**src/rtl/uart_cmd_parser.sv**
```systemverilog
// Assembles SYNC/OP/A/B/CHK frames from the UART byte stream and hands a
// checksum-verified {op, a, b} triple to the ALU over a valid/ready handshake.
module uart_cmd_parser #(
    parameter logic [7:0] SYNC_BYTE      = 8'hA5,
    parameter int         TIMEOUT_CYCLES = 50000
) (
    input  logic       clk,
    input  logic       rst,
    input  logic [7:0] rx_data,
    input  logic       rx_valid,
    input  logic       cmd_ready,
    output logic       cmd_valid,
    output logic [7:0] cmd_op,
    output logic [7:0] cmd_a,
    output logic [7:0] cmd_b,
    output logic       busy,
    output logic       err_checksum,
    output logic       err_timeout,
    output logic       err_overrun
);

    localparam int CNT_W = ($clog2(TIMEOUT_CYCLES) > 16) ? $clog2(TIMEOUT_CYCLES) : 16;
    localparam logic [CNT_W-1:0] TERMINAL = CNT_W'(TIMEOUT_CYCLES - 1);

    typedef enum logic [2:0] {
        WAIT_SYNC,
        GET_OP,
        GET_A,
        GET_B,
        GET_CHK,
        HOLD
    } state_t;

    state_t           state;
    logic [7:0]       op_r;
    logic [7:0]       a_r;
    logic [7:0]       b_r;
    logic [CNT_W-1:0] cnt;

    always_ff @(posedge clk or posedge rst) begin
        if (rst) begin
            state        <= WAIT_SYNC;
            op_r         <= '0;
            a_r          <= '0;
            b_r          <= '0;
            cnt          <= '0;
            cmd_valid    <= 1'b0;
            cmd_op       <= '0;
            cmd_a        <= '0;
            cmd_b        <= '0;
            busy         <= 1'b0;
            err_checksum <= 1'b0;
            err_timeout  <= 1'b0;
            err_overrun  <= 1'b0;
        end else begin
            err_checksum <= 1'b0;
            err_timeout  <= 1'b0;
            err_overrun  <= 1'b0;
            case (state)
                WAIT_SYNC: begin
                    cnt <= '0;
                    if (rx_valid && rx_data == SYNC_BYTE) begin
                        state <= GET_OP;
                        busy  <= 1'b1;
                    end
                end
                GET_OP, GET_A, GET_B, GET_CHK: begin
                    // An arriving byte always beats the timeout terminal count.
                    if (rx_valid) begin
                        cnt <= '0;
                        case (state)
                            GET_OP: begin
                                op_r  <= rx_data;
                                state <= GET_A;
                            end
                            GET_A: begin
                                a_r   <= rx_data;
                                state <= GET_B;
                            end
                            GET_B: begin
                                b_r   <= rx_data;
                                state <= GET_CHK;
                            end
                            default: begin
                                if (rx_data == (op_r ^ a_r ^ b_r)) begin
                                    state     <= HOLD;
                                    cmd_valid <= 1'b1;
                                    cmd_op    <= op_r;
                                    cmd_a     <= a_r;
                                    cmd_b     <= b_r;
                                end else begin
                                    state        <= WAIT_SYNC;
                                    busy         <= 1'b0;
                                    err_checksum <= 1'b1;
                                end
                            end
                        endcase
                    end else if (cnt == TERMINAL) begin
                        state       <= WAIT_SYNC;
                        busy        <= 1'b0;
                        err_timeout <= 1'b1;
                        cnt         <= '0;
                    end else begin
                        cnt <= cnt + CNT_W'(1);
                    end
                end
                HOLD: begin
                    cnt <= '0;
                    // Bytes cannot be buffered while a command is pending.
                    if (rx_valid) begin
                        err_overrun <= 1'b1;
                    end
                    if (cmd_ready) begin
                        cmd_valid <= 1'b0;
                        state     <= WAIT_SYNC;
                        busy      <= 1'b0;
                    end
                end
                default: begin
                    state     <= WAIT_SYNC;
                    busy      <= 1'b0;
                    cmd_valid <= 1'b0;
                    cnt       <= '0;
                end
            endcase
        end
    end

endmodule

```
**config.mk**
```make
export PLATFORM = asap7
export DESIGN_NAME = uart_cmd_parser
export DESIGN_NICKNAME = d
export VERILOG_FILES = /design/src/rtl/uart_cmd_parser.sv
export SDC_FILE = /design/constraint.sdc
export NUM_CORES = 1
export LEC_CHECK = 0
export BUFFER_PORTS_ARGS = -buffer_cell BUFx2_ASAP7_75t_R
export CAP_MARGIN = 5
export CORE_ASPECT_RATIO = 0.7
export CORE_MARGIN = 2
export CORE_UTILIZATION = 27
export CORNER = TC
export CTS_CLUSTER_SIZE = 20
export DETAILED_ROUTE_END_ITERATION = 10
export PLACE_DENSITY = 0.48
export SETUP_SLACK_MARGIN = 40.0
export SYNTH_ARGS = -nofsm -noshare
export SYNTH_HDL_FRONTEND = slang
export SYNTH_SLANG_ARGS = --single-unit
```
**constraint.sdc**
```tcl
# times in ps, capacitances in fF
create_clock -name clk -period 450 [get_ports clk]
set_input_delay 90 -clock clk [delete_from_list [all_inputs] [get_ports clk]]
set_output_delay 90 -clock clk [all_outputs]
set_load 2 [all_outputs]
```
Word level (Yosys, flattened, before mapping)
Cells that the tools add are included.
{"block": "word_totals", "output_inout_bits": 29, "inputBits": 12, "regBits": 72}
{"block": "classes", "addsub": 1, "n_eq_ne": 16, "n_bitwise": 4, "reduce_logical": 11, "n_mux": 30}
{"cell": "$mux W16", "count": 3}
{"cell": "$mux W1", "count": 18}
{"cell": "$pmux W3 S3", "count": 2}
{"cell": "$add A16 B1 Y16 const B", "count": 1}
{"cell": "$eq A16 B16 Y1 const B", "count": 1}
{"cell": "$xor A8 B8 Y8", "count": 2}
{"cell": "$mux W3", "count": 5}
{"cell": "$reduce_and A3 Y1", "count": 4}
{"cell": "$ne A2 B2 Y1 const B", "count": 5}
{"cell": "$reduce_and A5 Y1", "count": 2}
{"cell": "$ne A3 B3 Y1 const B", "count": 3}
{"cell": "$eq A8 B8 Y1", "count": 1}
{"cell": "$eq A8 B8 Y1 const B", "count": 1}
{"cell": "$eq A3 B2 Y1 const B", "count": 2}
{"cell": "$eq A3 B3 Y1 const B", "count": 2}
{"cell": "$pmux W1 S3", "count": 2}
{"cell": "$reduce_and A4 Y1", "count": 1}
{"cell": "$reduce_or A4 Y1", "count": 1}
{"cell": "$eq A3 B1 Y1 const B", "count": 1}
{"cell": "$logic_not A3 Y1", "count": 1}
{"cell": "$reduce_or A3 Y1", "count": 1}
{"cell": "$not A1 Y1", "count": 2}
{"cell": "$logic_and A1 B1 Y1", "count": 1}

Depth between registers and ports, before layout
Gate-level depths: netlist (run 1).
{"block": "depth", "depth_word": 7, "depth_mapped": 7, "depth_no_buf": 5}

Worst setup path before layout (run 1)
Ideal clock, no wire load.
{"block": "synth_path", "path_type": "input to register", "from": "input rx_data[7]", "to": "register cmd_a[0]", "stages": 7, "required_ps": 424.1, "slack_ps": 127.9, "setup_ps": 25.9, "n_path_buf": 2, "arrival_time_ps": 296.3, "cell_sequence": "XNOR2x2 XNOR2x2 AND4x1 BUFx2 NAND3x1 BUFx2 AOI21x1"}
{"block": "synth_via", "elab_chain_cells": 2}
{"element": "from (decl)", "line": "9", "text": "input logic [7:0] rx_data,"}
{"element": "$eq A8 B8 Y1", "line": "85", "text": "if (rx_data == (op_r ^ a_r ^ b_r)) begin"}
{"element": "$reduce_and A4 Y1 (no line)"}
{"element": "to (signal assigned)", "line": "89", "text": "cmd_a <= a_r;"}
{"element": "to (decl)", "line": "14", "text": "output logic [7:0] cmd_a,"}
No other way between the ends.
A chain may end at the register's enable or synchronous reset.

Worst setup path in the final report (run 1)
{"block": "layout_path", "from": "register cnt[0]", "to": "register busy"}
{"block": "layout_via", "elab_chain_cells": 3}
{"element": "from (decl)", "line": "38", "text": "logic [CNT_W-1:0] cnt;"}
{"element": "from (signal assigned)", "line": "104", "text": "cnt <= cnt + CNT_W'(1);"}
{"element": "$eq A16 B16 Y1", "line": "98", "text": "end else if (cnt == TERMINAL) begin"}
{"element": "$ne A3 B3 Y1 (no line)"}
{"element": "$reduce_and A5 Y1 (no line)"}
{"element": "to (signal assigned)", "line": "93", "text": "busy <= 1'b0;"}
{"element": "to (signal assigned)", "line": "100", "text": "busy <= 1'b0;"}
{"element": "to (signal assigned)", "line": "116", "text": "busy <= 1'b0;"}
{"element": "to (decl)", "line": "16", "text": "output logic busy,"}
No other way between the ends.

==> flow_summary.json, run 1 <==
{
  "finalHoldViolCount": 0,
  "cts-resized-gates": 0,
  "slew-limit-headroom_pct": 19.6,
  "post-cts-setup-buffers": 0,
  "async_flop_share_pct": 100,
  "synthTopCellsByCount": "DFFASRHQNx1 (72), INVx1 (43), NAND2x1 (39), AND4x1 (27), AOI21x1 (26)",
  "grt_pass1_vias": 3069,
  "crit_type": "reg -> reg",
  "cts_buffers": 9,
  "hpwl_um": 794,
  "finalSetupTns_ps": 0,
  "drcViolationCount": 0,
  "yosysSeqAreaShare_pct": 50.9,
  "initial_core_util_pct": 27.6,
  "rows": 43,
  "synth_ff_type": "DFFASRHQNx1",
  "syn_inst": 346,
  "first_pass_iters": 3,
  "cts-root-buf": "BUFx4",
  "dieWidth_um": 20.8,
  "status": "finished, final reports clean",
  "dr_wl_m4_um": 86,
  "tightest_slew_ps": 257,
  "worst_setup_path_start_kind": "flop",
  "num_io_pins": 41,
  "yosysTopAreaCell": "DFFASRHQNx1",
  "clk_latency_ps": 64,
  "die_area_um2": 329,
  "syn_to_final_growth_pct": 16.8,
  "fin_skew_ps": 4.56,
  "viasPerCell": 6.34,
  "grt_usage_pct": 4.14,
  "synth-seq-cells": 72,
  "grt_overflow_total": 0,
  "period_minus_slack_ps": 354,
  "peakVddDrop_uv": 3590,
  "vias": 3437,
  "max_freq_mhz": 2830,
  "wl_m3_um": 470,
  "cts_tree": "done",
  "wl_um": 1110,
  "finalPower_uw": 712,
  "clock_sinks": 72,
  "cts_max_path_buffers": 2,
  "ctsHoldBuffers": 0,
  "fin_nets": 463,
  "leakagePower_uw": 0.0438,
  "cts.htree.levels": 3,
  "portBuffers": 40,
  "maxCapViolCount": 0,
  "clk_pin_slew_ps": 23,
  "wl_per_cell_um": 2.04,
  "diodes": 0,
  "power_density_nw_per_um2": 11400,
  "yosys.area_share.adder_pct": 0,
  "globalplace.congestion": 0.530,
  "crit_required_ps": 508,
  "worstPathArrival_ps": 412,
  "synth_most_common_cell": "DFFASRHQNx1",
  "synth_simple_gate_area_share_pct": 20.8,
  "syn_area_um2": 53.6,
  "synth_comb_area_leader": "simple AND/OR/NAND/NOR gates",
  "yosysTopAreaCellShare_pct": 50.9,
  "synth_compound_area_share_pct": 13.0,
  "rsz0062_at_grt": "false",
  "slew_viol_final": 0,
  "cp_max_fo": 22,
  "die_h_um": 15.8,
  "drive_gt1_share_pct": 29.2,
  "period_share_pct": 78.6,
  "avgSynthCellArea_um2": 0.155,
  "grt_max_degree": 73,
  "coreArea_um2": 194,
  "synthTopCellsByArea": "DFFASRHQNx1 (51%), NAND2x1 (6.4%), AOI21x1 (5.7%)",
  "postRouteAntennaNets": 0,
  "drtIter0Drc": 88,
  "grt_pass1_wl_um": 1700,
  "wl_m2_um": 506,
  "hold_class": "in -> reg",
  "synth_xor_area_share_pct": 8.38,
  "setup_viol": 0,
  "end_kind": "flop",
  "ys_warn_count": 1,
  "ys_types": 24
}
[power by group]
part	switching (µW)	internal (µW)	total, µW
combinational	145	167	313
clock	69.2	58.8	128
sequential	48.9	222	271
total	263	448	712
[per-stage QoR]
stage          cell area (µm²)  hold slack [ps]  std cells  setup WS [ps]  utilization [%]
3_5_place_dp              60.9             58.5        526           95.7             31.3
2_1_floorplan             56.7             56.2        417            128                -
5_1_grt                   62.6             47.7        542           88.1             32.2
6_report                  62.6             52.2        542           96.4             32.2
3_3_place_gp              60.9             58.4        526           95.5             31.3
4_1_cts                   62.6             50.4        542           97.3             32.2
[final cells by class]
cell class | instances | area, µm²
Clock buffer | 12 | 1.37
Clock inverter | 4 | 0.321
Fill cell | 932 | 132
Inverter | 43 | 1.90
Multi-Input combinational cell | 208 | 22.6
Sequential cell | 72 | 27.3
Tap cell | 86 | 2.51
Tie cell | 72 | 3.15
Timing Repair Buffer | 45 | 3.41
[state kept, by name, indices dropped and copies added (netlist names)]
register      flops
a_r               8
busy              1
cnt              16
cmd_a             8
state             3
b_r               8
err_overrun       1
cmd_op            8
cmd_b             8
err_timeout       1
err_checksum      1
cmd_valid         1
op_r              8
[per-layer routing]
layer | share of wire [%] | global-route usage (%)
M7 | 0 | 0
M6 | 0 | 0
M5 | 3.8 | 1.19
M4 | 7.8 | 2.08
M3 | 43 | 7.12
M2 | 46 | 10.0
[layout by cell type, fill, tap and decap left out, drive strengths merged, types with 2 or more instances in the layout]
master	n
NAND2	39
OR4	7
DFFASRHQN	72
OR3	11
AND4	27
AND2	5
OA22	4
OR5	3
OAI21	2
XNOR2	17
OA211	3
XOR2	11
OR2	5
TIEHI	72
NOR2	3
AND3	17
BUF	57
AOI21	26
INV	47
OA21	25
[path summary, 6_finish.rpt]
path,startpoint,endpoint,slack [ps],cells after the start
min reg2reg,cmd_b[3]$_DFFE_PP0P_,cmd_b[3]$_DFFE_PP0P_,57,1
max in group asynchronous,rst,cmd_b[7]$_DFFE_PP0P_,302,3
min,rx_valid,err_overrun$_DFF_PP0_,52,2
min in group asynchronous,rst,cnt[7]$_DFF_PP0_,81,3
max reg2reg,cnt[0]$_DFF_PP0_,busy$_DFFE_PP0P_,96,5
max,cnt[0]$_DFF_PP0_,busy$_DFFE_PP0P_,96,5
[logic make-up after synthesis]
group,after synthesis
compound gates,61
xor+xnor,28
buf+inv,65
flops,72
other cells,1
simple gates,119
[worst max-delay path, stage by stage (launching register included)]
cell and delay, ps:
DFFASRHQNx1 79, OR4x1 69, OR5x1 60, OA211x2 65, OR4x1 46, OA22x2 26
(Power assumes the default switching activity.)
==> run 2: changes to the inputs <==
==> constraint.sdc (replaced) <==
# times in ps, capacitances in fF
create_clock -name clk -period 345 [get_ports clk]
set_input_delay 69 -clock clk [delete_from_list [all_inputs] [get_ports clk]]
set_output_delay 69 -clock clk [all_outputs]
set_load 2 [all_outputs]
==> flow_summary.json, run 2 (synthesized netlist as in run 1, its figures left out) <==
{
  "status": "finished, final reports clean",
  "grt_pass1_wl_um": 1730,
  "rr_startpoint": "cnt[1]$_DFF_PP0_",
  "cp_num_buf_inv": 0,
  "cts_buffers": 9,
  "cts_tree": "done",
  "r2r-end": "busy$_DFFE_PP0P_",
  "p_clk_share_pct": 18.4,
  "wl_m2_um": 532,
  "setup_viol": 0,
  "drcViolationCount": 0,
  "grt_overflow_total": 0,
  "p_sw_share_pct": 35.8,
  "first_pass_iters": 4,
  "hold_class": "in -> async",
  "p_switching_uw": 347,
  "fin_skew_ps": 4.56,
  "drive_gt1_share_pct": 32.2,
  "postRouteAntennaNets": 0,
  "worst_setup_path_start_kind": "flop",
  "dr_wl_m4_um": 72,
  "power.combinational.fraction_pct": 45.4,
  "slew_viol_final": 0,
  "die_h_um": 15.8,
  "finalSetupTns_ps": 0,
  "fin_nets": 481,
  "ctsHoldBuffers": 0,
  "cp_slowest_stage_delay_ps": 64,
  "wl_um": 1110,
  "power.internal_uw": 621,
  "syn_to_final_growth_pct": 20.4,
  "tightest_slew_ps": 107,
  "period_share_pct": 86.2,
  "clk_pin_slew_ps": 22,
  "power_density_nw_per_um2": 15000,
  "power_frac_seq_pct": 36.1,
  "clock_sinks": 72,
  "num_io_pins": 41,
  "cts.htree.levels": 3,
  "worstPathArrival_ps": 356,
  "fillerInstances": 959,
  "maxCapViolCount": 0,
  "end_kind": "flop",
  "portBuffers": 40,
  "peakVddDrop_uv": 4870,
  "grt_pass1_vias": 3128,
  "ff2ff_setup_slack_ps": 48,
  "r2r_cells": 5,
  "slew-limit-headroom_pct": 66.4,
  "cp_max_fo": 8,
  "finalHoldViolCount": 0,
  "path_cells": "OR4x2 -> OR5x1 -> OA211x2 -> OR4x1 -> OA22x2",
  "drtIter0Drc": 42,
  "crit_type": "reg -> reg",
  "dieWidth_um": 20.8,
  "grt_usage_pct": 4.18,
  "largest_reg_flops": 16,
  "grt_max_degree": 50,
  "clk_latency_ps": 64,
  "cts-root-buf": "BUFx4",
  "cts_max_path_buffers": 2,
  "coreArea_um2": 194,
  "registers.top_by_ff_count": "cnt",
  "diodes": 0,
  "cp_num_cells": 5,
  "die_area_um2": 329,
  "initial_core_util_pct": 27.6,
  "rows": 43,
  "rsz0062_at_grt": "true",
  "max_freq_mhz": 3360,
  "leakagePower_uw": 0.0479,
  "wl_m3_um": 463,
  "period_minus_slack_ps": 297,
  "slowest_stage": "DFFASRHQNx1",
  "hold_ws_ps": 25.9,
  "globalplace.congestion": 0.542,
  "mostFrequentLayoutCells": "DFFASRHQNx1 (72), TIEHIx1 (72), INVx1 (42)",
  "viasPerCell": 6.25,
  "crit_family": "simple AND/OR/NAND/NOR gates",
  "wl_per_cell_um": 1.98,
  "hpwl_um": 821,
  "crit_required_ps": 404,
  "vias": 3487
}
run 2: routing by layer:
| layer | part of all wire, % | global-route usage (%) |
|---|---|---|
| M5 | 3.4 | 1.34 |
| M4 | 6.5 | 1.77 |
| M3 | 42 | 6.73 |
| M6 | 0 | 0 |
| M2 | 48 | 10.8 |
| M7 | 0 | 0 |
run 2: cell type report:
type | instances | area [µm²] | area share [%]
flip-flops and latches | 72 | 27.3 | 42.3
multi-input cells | 208 | 22.7 | 35.2
repair buffers | 63 | 5.19 | 8.04
tie cells | 72 | 3.15 | 4.88
well taps | 86 | 2.51 | 3.89
inverters | 43 | 1.90 | 2.94
clock buffers | 13 | 1.71 | 2.64
clock inverters | 1 | 0.0875 | 0.136
run 2: what timing repair did:
action                                  CTS  global route
resized for setup                         1             2
setup buffers                             1             5
pin swaps                                 0             2
endpoints found under the setup margin   19            22
run 2: worst max-delay path by stage:
| stage | start | end | slack [ps] |
|---|---|---|---|
| detailed placement | rx_data[3] | cmd_b[3]$_DFFE_PP0P_ | 29 |
| global route | cnt[2]$_DFF_PP0_ | cnt[1]$_DFF_PP0_ | 39 |
| global placement | rx_data[3] | cmd_a[6]$_DFFE_PP0P_ | 34 |
| floorplan | cnt[0]$_DFF_PP0_ | cnt[15]$_DFF_PP0_ | 31 |
| finish | cnt[1]$_DFF_PP0_ | busy$_DFFE_PP0P_ | 48 |
| CTS | cnt[2]$_DFF_PP0_ | cnt[1]$_DFF_PP0_ | 41 |
run 2: through the flow:
step	instances	utilization [%]	instance area, µm²	setup WS (ps)	power (µW)
floorplan	417	-	56.7	30.8	736
global placement	538	32.0	62.2	33.8	794
detailed placement	538	32.0	62.2	29.4	795
CTS	553	33.0	64.0	41.5	972
global route	558	33.2	64.5	39.0	1010
finish	558	33.2	64.5	47.7	968
run 2: power by group through the flow:
stage / Sequential (µW) / Clock, µW / Combinational, µW
3_5_place_dp: 357 / 0 / 438
3_3_place_gp: 358 / 0 / 437
5_1_grt: 355 / 191 / 461
2_1_floorplan: 346 / 0 / 389
6_report: 350 / 178 / 440
4_1_cts: 350 / 182 / 440
==> run 3: changes to the inputs <==
--- a/config.mk
+++ b/config.mk
@@ -13,6 +13,7 @@
 export CORNER = TC
 export CTS_CLUSTER_SIZE = 20
 export DETAILED_ROUTE_END_ITERATION = 10
+export MAX_ROUTING_LAYER = M5
 export PLACE_DENSITY = 0.48
 export SETUP_SLACK_MARGIN = 40.0
 export SYNTH_ARGS = -nofsm -noshare
==> flow_summary.json, run 3 (synthesized netlist as in run 1, its figures left out) <==
{
  "status": "finished, final reports clean",
  "power.combinational.fraction_pct": 45.3,
  "initial_core_util_pct": 27.6,
  "final_area_um2": 64.6,
  "cts.htree.levels": 3,
  "setup_viol": 0,
  "finalSetupTns_ps": 0,
  "path_cells": "OR4x2 -> OR5x1 -> OA211x2 -> OR4x1 -> OA22x2",
  "portBuffers": 40,
  "p_clk_share_pct": 18.7,
  "slew-limit-headroom_pct": 66.2,
  "finalPower_uw": 969,
  "leakagePower_uw": 0.0479,
  "hold_class": "in -> async",
  "drcViolationCount": 0,
  "cts_max_path_buffers": 2,
  "period_minus_slack_ps": 298,
  "place_area_um2": 62.2,
  "cts_tree": "done",
  "worst_setup_path_start_kind": "flop",
  "diodes": 0,
  "syn_to_final_growth_pct": 20.6,
  "die_area_um2": 329,
  "hpwl_um": 819,
  "cp_max_fo": 8,
  "grt_pass1_vias": 3168,
  "dieWidth_um": 20.8,
  "coreArea_um2": 194,
  "p_sw_share_pct": 35.6,
  "crit_type": "reg -> reg",
  "ctsHoldBuffers": 0,
  "p_switching_uw": 345,
  "rows": 43,
  "grt_pass1_wl_um": 1710,
  "cp_slowest_stage_delay_ps": 67,
  "globalplace.congestion": 0.583,
  "maxCapViolCount": 0,
  "fin_nets": 482,
  "slew_viol_final": 0,
  "dr_wl_m4_um": 68,
  "wl_per_cell_um": 1.95,
  "postRouteAntennaNets": 0,
  "max_freq_mhz": 3360,
  "power_frac_seq_pct": 36.0,
  "tightest_slew_ps": 108,
  "clock_sinks": 72,
  "worstPathArrival_ps": 357,
  "first_pass_iters": 4,
  "grt_overflow_total": 0,
  "ff2ff_setup_slack_ps": 47,
  "clk_latency_ps": 64,
  "drtIter0Drc": 124,
  "power.internal_uw": 624,
  "slowest_stage": "DFFASRHQNx1",
  "cts_buffers": 9,
  "num_io_pins": 41,
  "cts-root-buf": "BUFx4",
  "viasPerCell": 6.24,
  "highest_layer": "M5",
  "finalHoldViolCount": 0,
  "die_h_um": 15.8,
  "mostFrequentLayoutCells": "DFFASRHQNx1 (72), TIEHIx1 (72), INVx1 (42)",
  "wl_m3_um": 453,
  "registers.top_by_ff_count": "cnt",
  "power_density_nw_per_um2": 15000,
  "cp_num_buf_inv": 0,
  "rr_startpoint": "cnt[3]$_DFF_PP0_",
  "setup.worst_path.start": "cnt[3]$_DFF_PP0_",
  "end_kind": "flop",
  "wl_um": 1090,
  "rsz0062_at_grt": "false",
  "crit_required_ps": 404,
  "finalNonFillerCells": 560,
  "peakVddDrop_uv": 4370,
  "fin_skew_ps": 4.48,
  "dp_cells": 539,
  "wl_m2_um": 518,
  "drive_gt1_share_pct": 32.3,
  "grt_max_degree": 50,
  "clk_pin_slew_ps": 22,
  "vias": 3497,
  "largest_reg_flops": 16,
  "crit_family": "simple AND/OR/NAND/NOR gates",
  "grt_usage_pct": 5.37,
  "period_share_pct": 86.4
}
[run 3: power groups by stage]
| stage | registers, µW | clock network, µW | logic, µW |
|---|---|---|---|
| floorplan | 346 | 0 | 389 |
| global placement | 356 | 0 | 435 |
| detailed placement | 356 | 0 | 437 |
| CTS | 349 | 186 | 439 |
| global route | 354 | 192 | 460 |
| finish | 349 | 181 | 438 |
[run 3: area by class of cell]
cell class,instances,area [µm²]
Clock buffer,14,1.78
Fill cell,929,130
Tie cell,72,3.15
Multi-Input combinational cell,208,22.7
Inverter,43,1.90
Sequential cell,72,27.3
Clock inverter,1,0.0729
Tap cell,86,2.51
Timing Repair Buffer,64,5.22
[run 3: timing repair]
item	CTS	global route
resized for setup	1	1
endpoints found under the hold margin	0	0
setup buffers	1	5
setup endpoints to repair	19	18
pin swaps	0	1
[run 3: metrics by stage]
stage	setup slack, ps	hold WS (ps)	utilization [%]
finish	47.0	24.3	33.2
global route	40.3	23.3	33.2
CTS	41.3	24.3	33.0
detailed placement	28.9	58.4	32.0
global placement	32.1	58.1	32.0
floorplan	30.8	56.2	-
[run 3: path summary, 6_finish.rpt]
path	cells after the start	end
min in group clk	2	err_overrun$_DFF_PP0_
worst min register to register	1	cmd_op[7]$_DFFE_PP0P_
worst min-delay path	2	cmd_b[6]$_DFFE_PP0P_
worst max register to register	5	busy$_DFFE_PP0P_
max in group asynchronous	3	b_r[7]$_DFFE_PP0P_
worst max-delay path	5	busy$_DFFE_PP0P_
[run 3: per-layer routing]
metal  track usage [%]  vias to the layer above
M4                1.77                       31
M3                6.67                      100
M6                   -                        0
M7                   -                        -
M1                   -                     1326
M5                1.59                        0
M2                10.4                     2040
